## src/rtl/exec_mem_wb_backend_pkg.sv

```systemverilog
// Shared encodings for the execute/memory/write-back backend:
// ALU opcodes, write-back selects and the bit positions of the
// MEM/EX/WB control fields coming out of decode.
package exec_mem_wb_backend_pkg;

    // Shift amount is always taken from the low four bits of B.
    localparam int SHW = 4;

    typedef enum logic [3:0] {
        ALU_PASS_A = 4'd0,
        ALU_ADD    = 4'd1,
        ALU_SUB    = 4'd2,
        ALU_AND    = 4'd3,
        ALU_OR     = 4'd4,
        ALU_NOT    = 4'd5,
        ALU_SHL    = 4'd6,
        ALU_SHR    = 4'd7,
        ALU_PASS_B = 4'd8
    } alu_op_e;

    typedef enum logic [1:0] {
        WB_ALU = 2'd0,
        WB_MEM = 2'd1,
        WB_IMM = 2'd2,
        WB_SRC = 2'd3
    } wb_sel_e;

    // MEM_signals fields
    localparam int MEM_RD       = 3;
    localparam int MEM_WR       = 2;
    localparam int MEM_ADDR_ALU = 1;
    localparam int MEM_DATA_SRC = 0;

    // EX_signals fields
    localparam int EX_OP_HI    = 5;
    localparam int EX_OP_LO    = 2;
    localparam int EX_ALU_EN   = 1;
    localparam int EX_SHAM_SEL = 0;

    // WB_signals fields
    localparam int WB_REGWR  = 2;
    localparam int WB_SEL_HI = 1;
    localparam int WB_SEL_LO = 0;

endpackage

```

## src/rtl/exec_mem_wb_backend_if.sv

```systemverilog
// Decode-to-backend bundle plus the register-file write-back path.
// master = decode side, slave = backend.
interface exec_mem_wb_backend_if #(parameter int W = 16);
    logic         in_valid;
    logic         flush;
    logic [3:0]   MEM_signals;
    logic [5:0]   EX_signals;
    logic [2:0]   WB_signals;
    logic [W-1:0] Rsrc;
    logic [W-1:0] Rdst;
    logic [3:0]   shamt;
    logic [W-1:0] Imm;
    logic [2:0]   dst_addr;
    logic         regWrite;
    logic [W-1:0] WD;
    logic [2:0]   WA;

    modport master (
        output in_valid, flush, MEM_signals, EX_signals, WB_signals,
               Rsrc, Rdst, shamt, Imm, dst_addr,
        input  regWrite, WD, WA
    );

    modport slave (
        input  in_valid, flush, MEM_signals, EX_signals, WB_signals,
               Rsrc, Rdst, shamt, Imm, dst_addr,
        output regWrite, WD, WA
    );
endinterface

```

## src/rtl/exec_mem_wb_backend_alu.sv

```systemverilog
// Combinational backend ALU. Flag outputs exist only when
// BACKEND_FLAGS_EN is defined.
module backend_alu
    import exec_mem_wb_backend_pkg::*;
#(
    parameter int W = 16
) (
    input  logic [W-1:0] a_i,
    input  logic [W-1:0] b_i,
    input  logic [3:0]   op_i,
    input  logic         en_i,
    output logic [W-1:0] result_o
`ifdef BACKEND_FLAGS_EN
   ,output logic         zf_o,
    output logic         nf_o,
    output logic         cf_o
`endif
);
    logic [SHW-1:0] sh;
    assign sh = b_i[SHW-1:0];

    // Result select; disabled ALU and unused opcodes pass A through.
    always_comb begin
        result_o = a_i;
        if (en_i) begin
            case (alu_op_e'(op_i))
                ALU_ADD:    result_o = a_i + b_i;
                ALU_SUB:    result_o = a_i - b_i;
                ALU_AND:    result_o = a_i & b_i;
                ALU_OR:     result_o = a_i | b_i;
                ALU_NOT:    result_o = ~a_i;
                ALU_SHL:    result_o = a_i << sh;
                ALU_SHR:    result_o = a_i >> sh;
                ALU_PASS_B: result_o = b_i;
                default:    result_o = a_i;
            endcase
        end
    end

`ifdef BACKEND_FLAGS_EN
    logic [W:0] add_ext, sub_ext, shl_ext, shr_ext;

    // Carry: add carry-out, subtract borrow, last bit shifted out
    // (the extension bit stays 0 for a zero shift).
    always_comb begin
        add_ext = {1'b0, a_i} + {1'b0, b_i};
        sub_ext = {1'b0, a_i} - {1'b0, b_i};
        shl_ext = {1'b0, a_i} << sh;
        shr_ext = {a_i, 1'b0} >> sh;
        zf_o    = (result_o == '0);
        nf_o    = result_o[W-1];
        case (alu_op_e'(op_i))
            ALU_ADD: cf_o = add_ext[W];
            ALU_SUB: cf_o = sub_ext[W];
            ALU_SHL: cf_o = shl_ext[W];
            ALU_SHR: cf_o = shr_ext[0];
            default: cf_o = 1'b0;
        endcase
    end
`endif
endmodule

```

## src/rtl/exec_mem_wb_backend_buffer.sv

```systemverilog
// Generic pipeline register: synchronous active-high clear to zero.
module Buffer #(
    parameter int WIDTH = 1
) (
    input  logic             clk,
    input  logic             rst,
    input  logic [WIDTH-1:0] d_i,
    output logic [WIDTH-1:0] q_o
);
    // Capture every cycle; reset empties the stage.
    always_ff @(posedge clk) begin
        if (rst) q_o <= '0;
        else     q_o <= d_i;
    end
endmodule

```

## src/rtl/exec_mem_wb_backend.sv

```systemverilog
// Execute / memory / write-back half of the pipeline.
// E/M and M/W registers, data memory, write-back mux.
// Optional macro BACKEND_FLAGS_EN adds the {Z,N,C} flags output.
module exec_mem_wb_backend
    import exec_mem_wb_backend_pkg::*;
#(
    parameter int W         = 16,
    parameter int MEM_DEPTH = 256,
    parameter int MEM_AW    = 8
) (
    input  logic                  clk,
    input  logic                  rst,
    exec_mem_wb_backend_if.slave  bus
`ifdef BACKEND_FLAGS_EN
   ,output logic [2:0]            flags
`endif
);
    typedef struct packed {
        logic         valid;
        logic [3:0]   mem;
        logic [2:0]   wb;
        logic [W-1:0] alu;
        logic [W-1:0] rsrc;
        logic [W-1:0] rdst;
        logic [W-1:0] imm;
        logic [2:0]   dst;
    } em_t;

    typedef struct packed {
        logic         valid;
        logic [2:0]   wb;
        logic [W-1:0] alu;
        logic [W-1:0] mdata;
        logic [W-1:0] imm;
        logic [W-1:0] rsrc;
        logic [2:0]   dst;
    } mw_t;

    em_t em_d, em_q;
    mw_t mw_d, mw_q;

    logic [W-1:0]      alu_b, alu_res;
    logic              in_ok;
    logic [MEM_AW-1:0] mem_addr;
    logic [W-1:0]      mem_wdata, mem_rdata;
    logic [W-1:0]      dmem [MEM_DEPTH];

    // ---------------- Execute ----------------
    assign alu_b = bus.EX_signals[EX_SHAM_SEL] ? bus.Rdst
                                               : {{(W-SHW){1'b0}}, bus.shamt};
    assign in_ok = bus.in_valid & ~bus.flush;

`ifdef BACKEND_FLAGS_EN
    logic       zf, nf, cf;
    logic [2:0] flags_q;
`endif

    backend_alu #(.W(W)) u_alu (
        .a_i      (bus.Rsrc),
        .b_i      (alu_b),
        .op_i     (bus.EX_signals[EX_OP_HI:EX_OP_LO]),
        .en_i     (bus.EX_signals[EX_ALU_EN]),
        .result_o (alu_res)
`ifdef BACKEND_FLAGS_EN
       ,.zf_o     (zf),
        .nf_o     (nf),
        .cf_o     (cf)
`endif
    );

    // Bubbles keep their payload but may never write memory or registers.
    always_comb begin
        em_d       = '0;
        em_d.valid = in_ok;
        em_d.mem   = bus.MEM_signals;
        em_d.wb    = bus.WB_signals;
        if (!in_ok) begin
            em_d.mem[MEM_RD]  = 1'b0;
            em_d.mem[MEM_WR]  = 1'b0;
            em_d.wb[WB_REGWR] = 1'b0;
        end
        em_d.alu  = alu_res;
        em_d.rsrc = bus.Rsrc;
        em_d.rdst = bus.Rdst;
        em_d.imm  = bus.Imm;
        em_d.dst  = bus.dst_addr;
    end

    Buffer #(.WIDTH($bits(em_t))) u_em (
        .clk (clk), .rst (rst), .d_i (em_d), .q_o (em_q)
    );

`ifdef BACKEND_FLAGS_EN
    // Flags follow only valid, ALU-enabled instructions.
    always_ff @(posedge clk) begin
        if (rst)
            flags_q <= 3'b000;
        else if (in_ok && bus.EX_signals[EX_ALU_EN])
            flags_q <= {zf, nf, cf};
    end
    assign flags = flags_q;
`endif

    // ---------------- Memory ----------------
    assign mem_addr  = em_q.mem[MEM_ADDR_ALU] ? em_q.alu[MEM_AW-1:0]
                                              : em_q.rsrc[MEM_AW-1:0];
    assign mem_wdata = em_q.mem[MEM_DATA_SRC] ? em_q.rsrc : em_q.rdst;
    // Asynchronous read sampled into M/W on the same edge as the write,
    // so a combined read/write returns the old word.
    assign mem_rdata = dmem[mem_addr];

    // Data memory write port; contents survive reset, writes during reset are dropped.
    always_ff @(posedge clk) begin
        if (!rst && em_q.mem[MEM_WR])
            dmem[mem_addr] <= mem_wdata;
    end

    // M/W payload; memory data is zero unless the instruction reads.
    always_comb begin
        mw_d       = '0;
        mw_d.valid = em_q.valid;
        mw_d.wb    = em_q.wb;
        mw_d.alu   = em_q.alu;
        mw_d.mdata = em_q.mem[MEM_RD] ? mem_rdata : '0;
        mw_d.imm   = em_q.imm;
        mw_d.rsrc  = em_q.rsrc;
        mw_d.dst   = em_q.dst;
    end

    Buffer #(.WIDTH($bits(mw_t))) u_mw (
        .clk (clk), .rst (rst), .d_i (mw_d), .q_o (mw_q)
    );

    // ---------------- Write-back ----------------
    // Write data select; WD/WA always reflect M/W even without regWrite.
    always_comb begin
        case (wb_sel_e'(mw_q.wb[WB_SEL_HI:WB_SEL_LO]))
            WB_ALU:  bus.WD = mw_q.alu;
            WB_MEM:  bus.WD = mw_q.mdata;
            WB_IMM:  bus.WD = mw_q.imm;
            default: bus.WD = mw_q.rsrc;
        endcase
    end

    assign bus.regWrite = mw_q.valid & mw_q.wb[WB_REGWR];
    assign bus.WA       = mw_q.dst;
endmodule

```

## src/flat_wrapper.sv

```systemverilog
// flat-port wrapper written by rule: the top's interface ports become plain ports
module exec_mem_wb_backend_flat import exec_mem_wb_backend_pkg::*;
#(
    parameter int W         = 16,
    parameter int MEM_DEPTH = 256,
    parameter int MEM_AW    = 8
)
  (clk, rst, bus_in_valid, bus_flush, bus_MEM_signals, bus_EX_signals, bus_WB_signals, bus_Rsrc, bus_Rdst, bus_shamt, bus_Imm, bus_dst_addr, bus_regWrite, bus_WD, bus_WA);
  exec_mem_wb_backend_if #(.W(W)) bus_i ();
  input  logic clk;
  input  logic rst;
  input wire logic [$bits(bus_i.in_valid)-1:0] bus_in_valid;
  input wire logic [$bits(bus_i.flush)-1:0] bus_flush;
  input wire logic [$bits(bus_i.MEM_signals)-1:0] bus_MEM_signals;
  input wire logic [$bits(bus_i.EX_signals)-1:0] bus_EX_signals;
  input wire logic [$bits(bus_i.WB_signals)-1:0] bus_WB_signals;
  input wire logic [$bits(bus_i.Rsrc)-1:0] bus_Rsrc;
  input wire logic [$bits(bus_i.Rdst)-1:0] bus_Rdst;
  input wire logic [$bits(bus_i.shamt)-1:0] bus_shamt;
  input wire logic [$bits(bus_i.Imm)-1:0] bus_Imm;
  input wire logic [$bits(bus_i.dst_addr)-1:0] bus_dst_addr;
  output wire logic [$bits(bus_i.regWrite)-1:0] bus_regWrite;
  output wire logic [$bits(bus_i.WD)-1:0] bus_WD;
  output wire logic [$bits(bus_i.WA)-1:0] bus_WA;
  assign bus_i.in_valid = bus_in_valid;
  assign bus_i.flush = bus_flush;
  assign bus_i.MEM_signals = bus_MEM_signals;
  assign bus_i.EX_signals = bus_EX_signals;
  assign bus_i.WB_signals = bus_WB_signals;
  assign bus_i.Rsrc = bus_Rsrc;
  assign bus_i.Rdst = bus_Rdst;
  assign bus_i.shamt = bus_shamt;
  assign bus_i.Imm = bus_Imm;
  assign bus_i.dst_addr = bus_dst_addr;
  assign bus_regWrite = bus_i.regWrite;
  assign bus_WD = bus_i.WD;
  assign bus_WA = bus_i.WA;
  exec_mem_wb_backend #(.W(W), .MEM_DEPTH(MEM_DEPTH), .MEM_AW(MEM_AW)) u_core (.clk(clk), .rst(rst), .bus(bus_i));
endmodule
```

## config.mk

```make
export PLATFORM = ihp-sg13g2
export DESIGN_NAME = exec_mem_wb_backend_flat
export DESIGN_NICKNAME = d
export VERILOG_FILES = /design/src/rtl/exec_mem_wb_backend_pkg.sv /design/src/rtl/exec_mem_wb_backend_if.sv /design/src/rtl/exec_mem_wb_backend_alu.sv /design/src/rtl/exec_mem_wb_backend_buffer.sv /design/src/rtl/exec_mem_wb_backend.sv /design/src/flat_wrapper.sv
export SDC_FILE = /design/constraint.sdc
export NUM_CORES = 2
export LEC_CHECK = 0
export BUFFER_PORTS_ARGS = -buffer_cell sg13g2_buf_2
export CAP_MARGIN = 40
export CORE_ASPECT_RATIO = 1.25
export CORE_MARGIN = 17
export CORE_UTILIZATION = 40
export DETAILED_ROUTE_END_ITERATION = 8
export PLACE_DENSITY = 0.58
export SLEW_MARGIN = 20
export SYNTH_ARGS = -nofsm -noshare
export SYNTH_HDL_FRONTEND = slang
export SYNTH_SLANG_ARGS = --single-unit
```

## constraint.sdc

```tcl
create_clock -name clk -period 7.3 [get_ports clk]
set_input_delay 1.095 -clock clk [delete_from_list [all_inputs] [get_ports clk]]
set_output_delay 1.095 -clock clk [all_outputs]
set_load 0.005 [all_outputs]
```

; ---- After elaboration in Yosys (flattened, before gate mapping)
; Memories as Yosys holds them, arrays and structs flattened. A register that Yosys moved wholly into a read port is not among the register bits.
; Index checks and enable logic that the tools add are counted.
[word_totals]
latchBits = 0
out_inout_bits = 20
regBits = 130
memories = 1
mem_bits_rw = 4096
in_bits = 72
rom_bits = 0
[mem_list]
columns = memory, words, word_bits, rd, rd_ports_with_merged_regs, write_ports, line
row1 = u_core.dmem, 256, 16, 1, 1, 1, exec_mem_wb_backend.sv:46  ; logic [W-1:0] dmem [MEM_DEPTH];
[classes]
div_mod_pow = 0
reduce_logical = 5
magnitude_cmp = 0
multipliers = 0
muxes = 8
shifts = 2
bitwise = 8
n_eq_ne = 10
addsub = 2
[op_table]
columns = op, n
row1 = 16-bit case mux with 8 select lines, 1
row2 = 16-bit two-way mux, 3
row3 = 16-bit case mux with 3 select lines, 1
row4 = 16-bit adder, 1
row5 = 16-bit AND, 1
row6 = "4-bit by 3-bit equality test with 1-bit output, second input constant", 4
row7 = 16-bit NOT, 1
row8 = 16-bit OR, 1
row9 = 16-bit by 4-bit left shift with 16-bit output, 1
row10 = 16-bit by 4-bit right shift with 16-bit output, 1
row11 = 16-bit subtractor, 1
row12 = "4-bit by 2-bit equality test with 1-bit output, second input constant", 2
row13 = 8-bit two-way mux, 1
row14 = "4-bit by 1-bit equality test with 1-bit output, second input constant", 1
row15 = "4-bit equality test, second input constant", 1
row16 = 2-bit OR reduction, 2
row17 = 1-bit NOT, 3
row18 = 1-bit AND, 2
row19 = "2-bit by 1-bit equality test with 1-bit output, second input constant", 1
row20 = "2-bit equality test, second input constant", 1
row21 = 2-bit zero test, 1
row22 = 1-bit two-way mux, 2
row23 = 1-bit logical AND, 1
row24 = 1-bit zero test, 1

; ---- Longest topological paths before layout
[depth]
ltp_word = 4
depth_mapped = 21
mapped_depth_nobuf = 14

; ---- By module
; A second synthesis with hierarchy kept.
[unflattened]
cells_unflattened = 17590
area_unflattened_um2 = 366558.5
[by_module_without_submodules]
columns = mod, cells_per_inst, seq_area_each_um2, n_inst, area_per_inst_um2
row1 = exec_mem_wb_backend, 16609, 200658.1, 1, 350135.6
row2 = backend_alu, 671, 0.0, 1, 6842.9
row3 = Buffer (u_core.u_em), 159, 3674.2, 1, 4833.6
row4 = Buffer (u_core.u_mw), 151, 3478.2, 1, 4746.5

; ---- Least setup slack after synthesis
; OpenSTA, ideal clock, no wires.
[synth_timing]
path_type = input port to flip-flop
from = input port bus_EX_signals[0]
to = register u_core.u_em.q_o[65]
setup_slack_ps = 4064
required_ps = 7174
arrival_ps = 3111
cell_stages = 20
setup_ps = 126
n_path_buf = 7
path_cell_list = buf_8 > buf_16 > mux2_1 > buf_4 > buf_4 > xnor2_1 > buf_4 > xnor2_1 > nand2b_1 > o21ai_1 > buf_4 > a21oi_2 > o21ai_1 > a221oi_1 > or2_1 > buf_8 > a221oi_1 > or3_2 > a21o_1 > nand3_1
[synth_between]
elab_chain_len = 4
[synth_rtl]
columns = element, line
row1 = "start, declared", flat_wrapper.sv:15  ; input wire logic [$bits(bus_i.EX_signals)-1:0] bus_EX_signals;
row2 = 16-bit two-way mux (*), exec_mem_wb_backend.sv:49  ; assign alu_b = bus.EX_signals[EX_SHAM_SEL] ? bus.Rdst
row3 = 16-bit subtractor (tied with other cells), exec_mem_wb_backend_alu.sv:28  ; ALU_SUB: result_o = a_i - b_i;
row4 = 16-bit case mux with 8 select lines (*), exec_mem_wb_backend_alu.sv:26  ; case (alu_op_e'(op_i))
row5 = 16-bit two-way mux (*), exec_mem_wb_backend_alu.sv:25  ; if (en_i) begin
row6 = "end signal, assigned", exec_mem_wb_backend_buffer.sv:13  ; else q_o <= d_i;
row7 = "end, declared", exec_mem_wb_backend_buffer.sv:8  ; output logic [WIDTH-1:0] q_o
; Mark *: on every way between the ends. The rest lies on a longest branch, timed or not.
; A chain may end at the register's enable or synchronous reset.

; ---- Final worst setup path
[layout_timing]
from = register u_core.u_em.q_o[71]
to = register u_core.u_mw.q_o[50] (read register of u_core.dmem)
[layout_between]
elab_chain_len = 1
[layout_rtl]
columns = element, line
row1 = 8-bit two-way mux, exec_mem_wb_backend.sv:105  ; assign mem_addr = em_q.mem[MEM_ADDR_ALU] ? em_q.alu[MEM_AW-1:0]
row2 = "end, declared", exec_mem_wb_backend_buffer.sv:8
; Every way passes these cells.

==> implementation parameters <==
Parameter                              Value

Floorplanning
  Die Footprint    0.9387 mm²
  Tapcells inserted    0
  Die width    870.0 µm
  CORE AREA    around 0.87 mm²
  Vertical die dimension    1.079 mm
  Standard-cell row count    roughly 280
  Number of placed I/O pins    92
  Initial core utilization    0.4022

Clock tree
  CTS H-Tree Depth    7
  Clock input transition at the sequential cells of the worst setup and hold paths    around 30 ps
  Count of clock tree sinks    4242
  Root Buffer Master    buf_16
  CTS tree    built
  Maximum root-to-sink buffer count    5
  Post-cts resize count    0
  Number of clock buffers inserted by TritonCTS    ~730
  Hold buffers post-CTS    0
  Insertion delay of the later-clocked pin in the worst-skew pair    610 ps
  Setup fix buffers added after clock tree synthesis    0

STA
  Setup-failing EPs final    0
  Hold WS    249.3 ps
  Pins over their fanout limit    5
  Final TNS setup    0 ps
  Setup repair after global routing missed its margin    no
  Max Fclk    roughly 190 MHz
  Tcrit/Tclk final    0.7296
  Transition at the pin with the smallest max-transition slack    1355 ps
  Min Clock Period, post-route    5326 ps
  Final hold vios    0
  Relative slew slack    0.4598
  Count of pins over their slew limit    0
  Clock skew after layout    around 40 ps

Route
  Total number of vias    145100
  WL final    ~840 mm
  Routed wire length per instance    36.42 µm
  First-pass DRT Iterations    7
  Final antenna-violating net count    0
  DRC violations left    0
  First-iteration detailed-routing DRC count    8967
  Routed vias/inst    6.303

Synth
  Number of standard cells after synthesis    approximately 18000
  Number of unique standard cell types used by synthesis    41
  Leading post-synthesis cells by cell area    dfrbpq_1 59%, mux4_1 11%, a21oi_1 6.2%
  Cell type with the highest aggregate area in the netlist    dfrbpq_1
  Average instance area after synthesis    19.86 µm²
  Cell Area, Synth    0.3494 mm²
  Synthesized flop and latch total    4242
  Most used DFF post-synth    dfrbpq_1
  Synth top area share    0.5947
  Count of yosys warnings during synthesis    1
  Sequential element share of the synthesized area    0.5947

Power
  Max VDD drop    around 9.4 mV
  Power density of the placed cells    136.0 mW/mm²
  Combinational power share    0.046
  Power share of the sequential group    0.559
  Static power due to leakage    30650 nW
  Net Sw Power    0.009010 W
  Overall power after layout    0.05675 W
  Sw frac    0.1588
  Part of the power in the clock network    0.395
  Int Power    0.04771 W

Global routing
  Vias in the first global route    143570
  Remaining global-route overflow    0
  Initial antenna violation count    39
  Pin count of the biggest net entering global routing    17
  First-pass GRT wire length    1190 mm
  Global-route total usage across every layer    0.1116

Final layout
  Layout area overhead    19.43%
  Share of cells above drive strength 1    0.04024
  Highest-count cells in the layout ignoring fill and taps    4242 x dfrbpq_1, 4242 x tiehi, 2398 x buf_1
  Layout net count    23066
  Multi-input gate area in the final layout    0.1256 mm²
  Count of fill cells added during filler insertion    approximately 48000
  Final core area utilization    0.4804
  Register Area    a little over 0.2 mm²

Placement
  GPL Wtd Cong    0.4843
  Count of buffers inserted at the top-level ports    a little over 90
  Total half-perimeter wirelength after legalization and detailed placement    between 600 and 700 mm

Hold path
  Worst min-delay path category    register to register

Setup path
  Nature of the critical path endpoint    register
  Critical Path Source Type    register
  Required time at the worst-slack endpoint    7740 ps
  Maximum fanout encountered on the critical timing path    8
  Worst endpoint data arrival time    5770 ps
  Critical path class    register to register

Outcome
  Run status    finished with violations
  Violated checks    max-fanout violations

Flow run
  Max-cap violation count    0
final timing paths:
check	startpoint	to	slack, ps	cells after the start
worst max-delay path	u_core.u_em.q_o[71]	u_core.u_mw.q_o[50]	1970	17
worst min-delay path	u_core.u_em.q_o[2]	u_core.u_mw.q_o[2]	250	1
worst max register to register	u_core.u_em.q_o[71]	u_core.u_mw.q_o[50]	1970	17
worst min register to register	u_core.u_em.q_o[2]	u_core.u_mw.q_o[2]	250	1
power by group through the flow:
stage               logic (W)  registers [W]  clock network [W]
floorplan             0.00189         0.0320                  0
finish                0.00263         0.0317             0.0224
CTS                   0.00260         0.0317             0.0224
detailed placement    0.00259         0.0320                  0
global placement      0.00259         0.0320                  0
global route          0.00282         0.0317             0.0233
sequential cells by signal (all words and copies together), names as in the netlist:
signal           count
u_core.dmem       4096
u_core.u_em.q_o     75
u_core.u_mw.q_o     71
Yosys cell counts (2+ instances only):
master	instances
o21ai_1	2084
nor4_2	2
buf_4	14
or4_1	5
nand3_1	25
a21oi_2	4
nand2_1	2224
a221oi_1	29
or2_1	17
and2_1	50
a22oi_1	574
nand4_1	26
a21oi_1	2397
and4_1	2
nor3_1	26
buf_1	2068
dfrbpq_1	4242
xnor2_1	25
nand2b_1	47
xor2_1	7
or3_1	5
nor2b_1	152
and3_1	4
nor2_2	3
nor2_1	2315
nand3b_1	6
nor4_1	55
inv_1	37
a21o_1	19
mux4_1	1045
mux2_1	29
buf_2	40
buf_8	9
cell type report:
cell class / count / area share
Tie cell: 4242 / 0.07377
Multi-Input combinational cell: 11181 / 0.3009
Inverter: 39 / 0.0005261
Timing Repair Buffer: 2560 / 0.04543
Sequential cell: 4242 / 0.4980
Antenna cell: 9 / 0.0001174
Clock buffer: 748 / 0.08130
per-stage QoR:
step / worst slack, ps / std cells / area, µm²
6_report: 1974 / 23021 / 417300
4_1_cts: 2000 / 23012 / 417300
2_1_floorplan: 4064 / 21836 / 380200
3_3_place_gp: 1479 / 22262 / 383300
5_1_grt: 1718 / 23013 / 417300
3_5_place_dp: 2015 / 22264 / 383300
layer usage:
layer,track usage,part of all wire,up-vias,routed length (µm)
Metal1,-,-,72397,-
Metal2,0.2706,0.52,69345,435700
Metal3,0.1773,0.43,3293,363400
Metal4,0.005950,0.045,65,37540
Metal5,0.0007721,0.0022,-,1837
critical path, stage by stage (launching register included):
cell and delay [ps]:
dfrbpq_1 220, buf_1 160, nor2b_1 70, a21oi_1 680, buf_8 280, buf_2 210
buf_1 260, buf_1 400, buf_1 360, buf_1 400, mux4_1 320, a22oi_1 100
a21oi_1 120, a221oi_1 510, inv_1 220, a22oi_1 540, nand4_1 200, nor2b_1 110
cells by family (layout without fill, tap and decap cells):
logic type             count (synthesis)  count (layout)  synth area share
multiplexers                        1075            1075            0.1155
other                                  1            4251        0.00002077
XOR/XNOR                              32              32          0.001329
flip-flops                          4242            4242            0.5947
AND/OR/NAND/NOR                     4967            4967            0.1062
AO/OA/AOI/OAI                       5107            5107            0.1362
buffers and inverters               2171            3347           0.04594
(Power assumes the default switching activity.)
